### config.mk
export PLATFORM = asap7
export DESIGN_NAME = mc_control_unit
export DESIGN_NICKNAME = d
export VERILOG_FILES = /design/src/rtl/mc_control_unit.sv
export SDC_FILE = /design/constraint.sdc
export NUM_CORES = 1
export LEC_CHECK = 0
export BUFFER_PORTS_ARGS = -buffer_cell BUFx4_ASAP7_75t_R
export CORE_MARGIN = 1.2
export CORE_UTILIZATION = 50
export CORNER = BC
export DETAILED_ROUTE_END_ITERATION = 8
export PLACE_DENSITY = 0.78
export SYNTH_ARGS = -nofsm -noshare
export SYNTH_HDL_FRONTEND = slang
export SYNTH_SLANG_ARGS = --single-unit
### constraint.sdc
# times in ps, capacitances in fF
create_clock -name clk -period 200 [get_ports clk]
set_input_delay 20 -clock clk [delete_from_list [all_inputs] [get_ports clk]]
set_output_delay 20 -clock clk [all_outputs]
set_load 1 [all_outputs]
### src/rtl/mc_control_unit.sv
// Multicycle CPU control FSM: fetch/decode/execute/mem/writeback sequencing,
// datapath mux selects and register/memory write strobes, with stretched memory phases.
module mc_control_unit #(
  parameter int MEM_WAIT = 1,
  parameter int CNT_W    = 3
) (
  input  logic       clk,
  input  logic       reset,
  input  logic [5:0] opcode,
  input  logic [5:0] funct,
  input  logic       zero,
  output logic       alu_src_a,
  output logic [1:0] alu_src_b,
  output logic [2:0] alu_ctrl,
  output logic [1:0] pc_src,
  output logic       pc_write,
  output logic       i_or_d,
  output logic       mem_wr,
  output logic       ir_write,
  output logic       mdr_write,
  output logic       ab_write,
  output logic       alu_out_write,
  output logic       reg_write,
  output logic       reg_dst,
  output logic       mem_to_reg,
  output logic       exception
);

  typedef enum logic [3:0] {
    S_FETCH,
    S_DECODE,
    S_R_EXEC,
    S_R_WB,
    S_ADDI_EXEC,
    S_ADDI_WB,
    S_MEM_ADDR,
    S_MEM_READ,
    S_MEM_WB,
    S_MEM_WRITE,
    S_BRANCH,
    S_JUMP,
    S_EXCEPT
  } state_t;

  localparam logic [5:0] OP_RTYPE = 6'b000000;
  localparam logic [5:0] OP_ADDI  = 6'b001000;
  localparam logic [5:0] OP_LW    = 6'b100011;
  localparam logic [5:0] OP_SW    = 6'b101011;
  localparam logic [5:0] OP_BEQ   = 6'b000100;
  localparam logic [5:0] OP_J     = 6'b000010;

  localparam logic [2:0] ALU_IDLE = 3'b000;
  localparam logic [2:0] ALU_ADD  = 3'b001;
  localparam logic [2:0] ALU_SUB  = 3'b010;
  localparam logic [2:0] ALU_AND  = 3'b011;
  localparam logic [2:0] ALU_OR   = 3'b100;
  localparam logic [2:0] ALU_SLT  = 3'b111;

  localparam logic [CNT_W-1:0] CNT_LAST = CNT_W'(MEM_WAIT - 1);

  state_t           state_q, state_d;
  logic [CNT_W-1:0] wait_cnt_q, wait_cnt_d;
  logic             exception_q, exception_d;

  logic             last;
  logic             funct_ok;
  logic [2:0]       r_alu;

  assign last = (wait_cnt_q == CNT_LAST);

  // R-type funct decode; funct_ok also gates dispatch out of DECODE.
  always_comb begin
    funct_ok = 1'b1;
    r_alu    = ALU_IDLE;
    case (funct)
      6'b100000: r_alu = ALU_ADD;
      6'b100010: r_alu = ALU_SUB;
      6'b100100: r_alu = ALU_AND;
      6'b100101: r_alu = ALU_OR;
      6'b101010: r_alu = ALU_SLT;
      default:   funct_ok = 1'b0;
    endcase
  end

  always_ff @(posedge clk) begin
    if (reset) begin
      state_q     <= S_FETCH;
      wait_cnt_q  <= '0;
      exception_q <= 1'b0;
    end else begin
      state_q     <= state_d;
      wait_cnt_q  <= wait_cnt_d;
      exception_q <= exception_d;
    end
  end

  always_comb begin
    state_d       = state_q;
    wait_cnt_d    = '0;
    exception_d   = exception_q;
    alu_src_a     = 1'b0;
    alu_src_b     = 2'b00;
    alu_ctrl      = ALU_IDLE;
    pc_src        = 2'b00;
    pc_write      = 1'b0;
    i_or_d        = 1'b0;
    mem_wr        = 1'b0;
    ir_write      = 1'b0;
    mdr_write     = 1'b0;
    ab_write      = 1'b0;
    alu_out_write = 1'b0;
    reg_write     = 1'b0;
    reg_dst       = 1'b0;
    mem_to_reg    = 1'b0;

    case (state_q)
      S_FETCH: begin
        alu_src_b = 2'b01;
        alu_ctrl  = ALU_ADD;
        if (last) begin
          ir_write = 1'b1;
          pc_write = 1'b1;
          state_d  = S_DECODE;
        end else begin
          wait_cnt_d = wait_cnt_q + 1'b1;
        end
      end
      S_DECODE: begin
        // Speculative branch target into ALUOut while A/B load.
        ab_write      = 1'b1;
        alu_src_b     = 2'b11;
        alu_ctrl      = ALU_ADD;
        alu_out_write = 1'b1;
        case (opcode)
          OP_RTYPE:      state_d = funct_ok ? S_R_EXEC : S_EXCEPT;
          OP_ADDI:       state_d = S_ADDI_EXEC;
          OP_LW, OP_SW:  state_d = S_MEM_ADDR;
          OP_BEQ:        state_d = S_BRANCH;
          OP_J:          state_d = S_JUMP;
          default:       state_d = S_EXCEPT;
        endcase
      end
      S_R_EXEC: begin
        alu_src_a     = 1'b1;
        alu_ctrl      = r_alu;
        alu_out_write = 1'b1;
        state_d       = S_R_WB;
      end
      S_R_WB: begin
        reg_dst   = 1'b1;
        reg_write = 1'b1;
        state_d   = S_FETCH;
      end
      S_ADDI_EXEC: begin
        alu_src_a     = 1'b1;
        alu_src_b     = 2'b10;
        alu_ctrl      = ALU_ADD;
        alu_out_write = 1'b1;
        state_d       = S_ADDI_WB;
      end
      S_ADDI_WB: begin
        reg_write = 1'b1;
        state_d   = S_FETCH;
      end
      S_MEM_ADDR: begin
        alu_src_a     = 1'b1;
        alu_src_b     = 2'b10;
        alu_ctrl      = ALU_ADD;
        alu_out_write = 1'b1;
        state_d       = (opcode == OP_LW) ? S_MEM_READ : S_MEM_WRITE;
      end
      S_MEM_READ: begin
        i_or_d = 1'b1;
        if (last) begin
          mdr_write = 1'b1;
          state_d   = S_MEM_WB;
        end else begin
          wait_cnt_d = wait_cnt_q + 1'b1;
        end
      end
      S_MEM_WB: begin
        mem_to_reg = 1'b1;
        reg_write  = 1'b1;
        state_d    = S_FETCH;
      end
      S_MEM_WRITE: begin
        i_or_d  = 1'b1;
        mem_wr  = 1'b1;
        state_d = S_FETCH;
      end
      S_BRANCH: begin
        alu_src_a = 1'b1;
        alu_ctrl  = ALU_SUB;
        pc_src    = 2'b01;
        pc_write  = zero;
        state_d   = S_FETCH;
      end
      S_JUMP: begin
        pc_src   = 2'b10;
        pc_write = 1'b1;
        state_d  = S_FETCH;
      end
      S_EXCEPT: begin
        exception_d = 1'b1;
      end
      default: begin
        state_d = S_EXCEPT;
      end
    endcase

    // An aborted instruction must not leak any strobe in the reset cycle.
    if (reset) begin
      alu_src_a     = 1'b0;
      alu_src_b     = 2'b00;
      alu_ctrl      = ALU_IDLE;
      pc_src        = 2'b00;
      pc_write      = 1'b0;
      i_or_d        = 1'b0;
      mem_wr        = 1'b0;
      ir_write      = 1'b0;
      mdr_write     = 1'b0;
      ab_write      = 1'b0;
      alu_out_write = 1'b0;
      reg_write     = 1'b0;
      reg_dst       = 1'b0;
      mem_to_reg    = 1'b0;
    end
  end

  assign exception = exception_q & ~reset;

endmodule

==> results.py, run 1 <==
metrics = {
    "detailed_routing": {
        "wl_per_cell_um": 1.63,
        "num_vias": 1401,
        "first_pass_iters": 3,
        "drt-m2-wl_um": 115,
        "drt-vias-per-instance": 6.52,
        "m3_length_um": 184,
        "routed-wl-m4_um": 38,
        "wl_um": 350,
        "drc": 0,
        "initialDrtViolationCount": 45,
        "ant_nets": 0,
    },
    "cts": {
        "clk_pin_slew_ps": 12,
        "cts_buffer_depth": 2,
        "cts-hold-fix-buffers": 0,
        "cts_tree": "built",
        "clk_latency_ps": 28,
        "cts_buffers": 3,
        "clkSinkCount": 8,
        "cts_max_level": 1,
        "cts-root-buf": "BUFx2",
    },
    "die": {
        "rows": 19,
        "io_pins": 34,
        "core_um2": 27.7,
        "die_h_um": 7.85,
        "fp.dieArea_um2": 61.6,
        "die_w_um": 7.85,
        "start_util_pct": 53.6,
    },
    "sta": {
        "worstMarginPinSlew_ps": 57.9,
        "fin_ws_ps": 3.13,
        "period_minus_slack_ps": 197,
        "fmax_ghz": 5.08,
        "fin_setup_tns_ps": 0,
        "relSlewSlack_pct": 81.9,
        "setup_viol_count_final": 0,
        "rsz0062_at_grt": "yes",
        "finalCritPeriodShare_pct": 98.4,
        "finClkSkew_ps": 1.23,
        "hold_viol_final": 0,
        "maxSlewViolCount": 0,
    },
    "layout": {
        "fill_cells": 157,
        "drive_gt1_share_pct": 46.9,
        "final_util_pct": 72.3,
        "antenna-diode-count": 0,
        "fin_area_um2": 20.0,
        "stdcell_count": 215,
        "syn_to_final_growth_pct": 35.0,
        "nets": 194,
    },
    "placed_design": {
        "port_buffers": 33,
        "place_area_um2": 18.9,
        "dp.cells": 205,
        "hpwl_um": 275,
        "dpl_worst_slack_ps": 24.8,
        "gp_congestion": 0.491,
    },
    "logic_synthesis": {
        "synth_cell_type_count": 33,
        "syn_area_per_cell_um2": 0.107,
        "postSynthCellCount": 139,
        "yosys_register_bits": 8,
        "yosysWarnings": 1,
        "syn_area_um2": 14.8,
        "synth_flop_cell": "DFFHQNx1",
        "async_flop_share_pct": 0,
        "ys_seq_area_share_pct": 15.7,
        "synth_fp_nets": 154,
    },
    "worst_setup_path": {
        "worstPathBufferInverterCount": 1,
        "crit_path_end_kind": "primary output",
        "required_ps": 180,
        "worstPathCellList": "AND2x4 -> AND5x1 -> AND3x1 -> OA21x2 -> BUFx4",
        "slowest_delay_ps": 47,
        "critPathArrivalTime_ps": 177,
        "crit_path_max_fanout": 4,
        "path_delay_family": "simple AND/OR/NAND/NOR gates",
        "worstSetupStartpointType": "flop",
        "critPathKind": "reg2out",
        "slowest_stage": "DFFHQNx1",
    },
    "job": {
        "max_cap_violations": 0,
    },
    "grt": {
        "grt_pass1_wl_um": 559,
        "track_usage_pct": 6.94,
        "grt-ovfl-total": 0,
        "grt_pass1_vias": 1294,
        "grt_max_degree": 18,
    },
    "pwr": {
        "p_leak_nw": 14.0,
        "vdd_ir_drop_max_mv": 6.38,
        "p_per_area_nw_per_um2": 12800,
    },
    "worst_hold_path": {
        "worstHoldPathType": "in2reg",
    },
    "run_status": {
        "outcome": "finished, final reports clean",
    },
}
sequential cells by signal, summed over array words and instances, names as in the netlist:
register     flops
exception_q      1
wait_cnt_q       3
state_q          4
final timing paths:
check,start,end,slack (ps),cells past startpoint
setup / recovery,state_q[2],alu_ctrl[0],3,5
hold / removal,reset,exception_q,6,2
setup reg to reg,state_q[2],wait_cnt_q[2],27,6
hold reg to reg,exception_q,exception_q,38,1
worst reg2reg max path, stage by stage, from the launching register on:
cell      delay, ps
DFFHQNx1         46
BUFx3            22
BUFx3            16
OR3x1            23
INVx1             7
OA211x2          25
AND4x1           25
placed cells by master, fill, tap and decap left out, types with 2 or more instances in the layout:
master / n
OA211x2: 4
OR2x2: 4
AOI221x1: 2
AO21x1: 14
AND5x1: 2
BUFx2: 3
AOI211x1: 3
BUFx3: 13
XNOR2x2: 2
AND3x1: 13
NOR2x1: 7
OR3x1: 10
DFFHQNx1: 8
NAND2x1: 7
BUFx4: 33
AND2x4: 2
AND4x1: 4
AO32x1: 3
NAND3x1: 2
OA21x2: 3
INVx1: 12
AND2x2: 10
OR5x1: 3
stage by stage:
stage / total power, mW / hold WS [ps]
2_1_floorplan: 0.168 / 32.9
3_3_place_gp: 0.206 / 36.2
3_5_place_dp: 0.207 / 36.4
4_1_cts: 0.249 / 6.38
5_1_grt: 0.266 / 6.27
6_report: 0.257 / 6.34
layer usage:
| layer | track usage (%) | part of all wire (%) | up-vias |
|---|---|---|---|
| M4 | 2.55 | 11 | 14 |
| M7 | 0 | 0 | - |
| M3 | 15.3 | 53 | 94 |
| M2 | 13.9 | 33 | 719 |
| M6 | 0 | 0 | 0 |
| M5 | 1.69 | 3.1 | 0 |
| M1 | - | - | 574 |
cells in the mapped netlist, types with 4 or more instances:
master | n | share of area (%)
AND4x1 | 4 | 2.8
OA211x2 | 4 | 3.1
NAND2x1 | 7 | 4.1
BUFx3 | 6 | 3.5
BUFx2 | 5 | 2.5
OR2x2 | 4 | 2.4
OR3x1 | 10 | 5.9
DFFHQNx1 | 8 | 16
NOR2x1 | 7 | 4.1
AND2x2 | 11 | 6.5
INVx1 | 13 | 3.8
AND3x1 | 13 | 7.7
AO21x1 | 14 | 8.3
what timing repair did:
| action | in CTS | in global routing |
|---|---|---|
| setup buffers | 1 | 6 |
| pin swaps | 0 | 4 |
| gates resized for setup | 2 | 4 |
| endpoints found under the setup margin | 3 | 4 |
where the power goes:
part           switching, mW  leakage (nW)  total [mW]  internal, mW
Combinational         0.0672          12.6       0.147        0.0799
Sequential           0.00294          1.31      0.0689        0.0659
Clock                 0.0207         0.130      0.0408        0.0201
cell families (layout without fill, tap and decap cells):
| group | Yosys count | after routing | share of synthesized area (%) |
|---|---|---|---|
| AND/OR/NAND/NOR | 69 | 69 | 44.1 |
| XOR/XNOR | 3 | 3 | 3.24 |
| flip-flops | 8 | 8 | 15.7 |
| AO/OA/AOI/OAI | 33 | 33 | 25.6 |
| buffers and inverters | 26 | 64 | 11.3 |
layout make-up:
type                            count  area (µm²)  area share, %
Multi-Input combinational cell    105        11.1           55.2
Sequential cell                     8        2.33           11.6
Tap cell                           38        1.11           5.53
Timing Repair Buffer               47        4.65           23.2
Clock buffer                        3       0.219           1.09
Inverter                           14       0.656           3.28
Note: power is estimated with default switching activity, not from simulation.
==> run 2, diff against run 1 <==
--- a/config.mk
+++ b/config.mk
@@ -7,10 +7,10 @@
 export LEC_CHECK = 0
 export BUFFER_PORTS_ARGS = -buffer_cell BUFx4_ASAP7_75t_R
 export CORE_MARGIN = 1.2
-export CORE_UTILIZATION = 50
+export CORE_UTILIZATION = 53
 export CORNER = BC
 export DETAILED_ROUTE_END_ITERATION = 8
-export PLACE_DENSITY = 0.78
+export PLACE_DENSITY = 0.82
 export SYNTH_ARGS = -nofsm -noshare
 export SYNTH_HDL_FRONTEND = slang
 export SYNTH_SLANG_ARGS = --single-unit
==> constraint.sdc (replaced) <==
# times in ps, capacitances in fF
create_clock -name clk -period 195 [get_ports clk]
set_input_delay 19.5 -clock clk [delete_from_list [all_inputs] [get_ports clk]]
set_output_delay 19.5 -clock clk [all_outputs]
set_load 1 [all_outputs]
==> run 2 against run 1 <==
  * The run now ends with setup timing unresolved
  * Flip-flop and latch count did not move
  * Power rose by 10%
  * Core utilization rose by 5.9 points
  * Non-clock buffer count rose by 2
  * Critical endpoint unchanged
  * Largest cell class unchanged
  * Highest routed layer unchanged
==> results.py, run 2 (synthesis results as in run 1) <==
metrics = {
    "die": {
        "io_pins": 34,
        "fp.dieArea_um2": 59.2,
        "die_w_um": 7.69,
        "die_h_um": 7.69,
        "start_util_pct": 55.2,
        "core_um2": 26.9,
        "rows": 19,
    },
    "worst_setup_path": {
        "worstSetupStartpointType": "flop",
        "crit_start": "state_q[2]",
        "slowest_stage": "DFFHQNx2",
        "r2r-start": "state_q[2]",
        "critPathKind": "reg2out",
        "required_ps": 176,
        "crit_path_end_kind": "primary output",
        "slowest_delay_ps": 50,
        "crit_path_max_fanout": 5,
        "critPathArrivalTime_ps": 178,
        "path_delay_family": "simple AND/OR/NAND/NOR gates",
        "worstPathCellList": "AND2x4 -> AND5x2 -> AND3x1 -> OA21x2 -> BUFx6f",
        "worstPathBufferInverterCount": 1,
    },
    "layout": {
        "antenna-diode-count": 0,
        "fin_area_um2": 21.0,
        "nets": 196,
        "stdcell_count": 217,
        "final_common_cell": "BUFx4",
        "layout_common_cells": "BUFx4, AO21x1, AND3x1",
        "drive_gt1_share_pct": 51.4,
        "top_register": "state_q",
        "final_util_pct": 78.2,
        "largest_reg_flops": 4,
        "fill_cells": 128,
        "reg_top3": "state_q: 4 flops, wait_cnt_q: 3 flops, exception_q: 1 flops",
        "syn_to_final_growth_pct": 41.7,
    },
    "detailed_routing": {
        "drt-m2-wl_um": 140,
        "routed-wl-m4_um": 36,
        "wl_per_cell_um": 1.76,
        "first_pass_iters": 4,
        "wl_um": 382,
        "initialDrtViolationCount": 35,
        "num_vias": 1432,
        "drt-vias-per-instance": 6.60,
        "m3_length_um": 187,
        "drc": 0,
        "ant_nets": 0,
    },
    "sta": {
        "whs_ps": 6.56,
        "finClkSkew_ps": 1.30,
        "worstMarginPinSlew_ps": 45.6,
        "fmax_ghz": 5.06,
        "fin_setup_tns_ps": -3.94,
        "finalCritPeriodShare_pct": 101,
        "period_minus_slack_ps": 198,
        "hold_viol_final": 0,
        "maxSlewViolCount": 0,
        "setup_viol_count_final": 2,
        "relSlewSlack_pct": 85.8,
        "rsz0062_at_grt": "yes",
        "fin_ws_ps": -2.60,
    },
    "cts": {
        "clk_latency_ps": 27,
        "cts_buffers": 3,
        "cts_max_level": 1,
        "cts_buffer_depth": 2,
        "cts-root-buf": "BUFx2",
        "clkSinkCount": 8,
        "cts_tree": "built",
        "cts-hold-fix-buffers": 0,
        "clk_pin_slew_ps": 11,
    },
    "pwr": {
        "p_leak_nw": 15.2,
        "p_per_area_nw_per_um2": 13400,
        "vdd_ir_drop_max_mv": 6.89,
    },
    "run_status": {
        "violations": "setup timing",
        "outcome": "finished, violations left",
    },
    "grt": {
        "grt_pass1_wl_um": 563,
        "grt-ovfl-total": 0,
        "track_usage_pct": 7.19,
        "grt_pass1_vias": 1283,
        "grt_max_degree": 17,
    },
    "worst_hold_path": {
        "hp-start": "reset",
        "worstHoldPathType": "in2reg",
    },
    "placed_design": {
        "dp.cells": 205,
        "gp_congestion": 0.523,
        "port_buffers": 33,
        "hpwl_um": 274,
        "place_area_um2": 18.9,
    },
    "job": {
        "max_cap_violations": 0,
    },
}
[run 2: metal layers]
metal	global-route usage (%)	vias up	share of wire, %
M4	2.40	21	9.4
M6	0	0	0
M5	2.83	0	4.7
M3	14.8	93	49
M1	-	578	-
M2	14.7	740	37
M7	0	-	0
[run 2: layout make-up]
| cell class | instances | area, µm² | share of cell area [%] |
|---|---|---|---|
| tap | 38 | 1.11 | 5.27 |
| clock buffer | 3 | 0.219 | 1.04 |
| inverter | 14 | 0.758 | 3.61 |
| sequential | 8 | 2.38 | 11.3 |
| multi-input combinational | 105 | 11.4 | 54.0 |
| timing repair buffer | 49 | 5.21 | 24.8 |
[run 2: report_power, final]
part / internal, mW / total [mW] / switching, mW
Combinational: 0.0932 / 0.167 / 0.0735
Sequential: 0.0686 / 0.0748 / 0.00613
Clock: 0.0206 / 0.0410 / 0.0204
[run 2: repair_timing]
action,CTS,global route
setup endpoints to repair,7,7
pin swaps,5,3
gates resized for setup,9,17
setup buffers,3,6
[run 2: worst register-to-register path, stage by stage, from the launching register on]
cell and delay [ps]:
DFFHQNx2 51, BUFx6f 20, BUFx3 17, OR3x1 23, OR3x1 26, NAND2x1 12
OA211x2 19
[run 2: per-stage QoR]
step | setup WS [ps] | total power, mW
2_1_floorplan | 22.4 | 0.172
3_3_place_gp | 20.8 | 0.210
3_5_place_dp | 18.4 | 0.211
4_1_cts | -1.81 | 0.260
5_1_grt | -5.02 | 0.291
6_report | -2.60 | 0.282
[run 2: final timing paths]
kind                               endpoint  slack, ps  cells past startpoint
worst max-delay path            alu_ctrl[0]         -3                      5
worst min-delay path            exception_q          7                      2
worst max register to register   state_q[1]         19                      6
worst min register to register  exception_q         38                      1
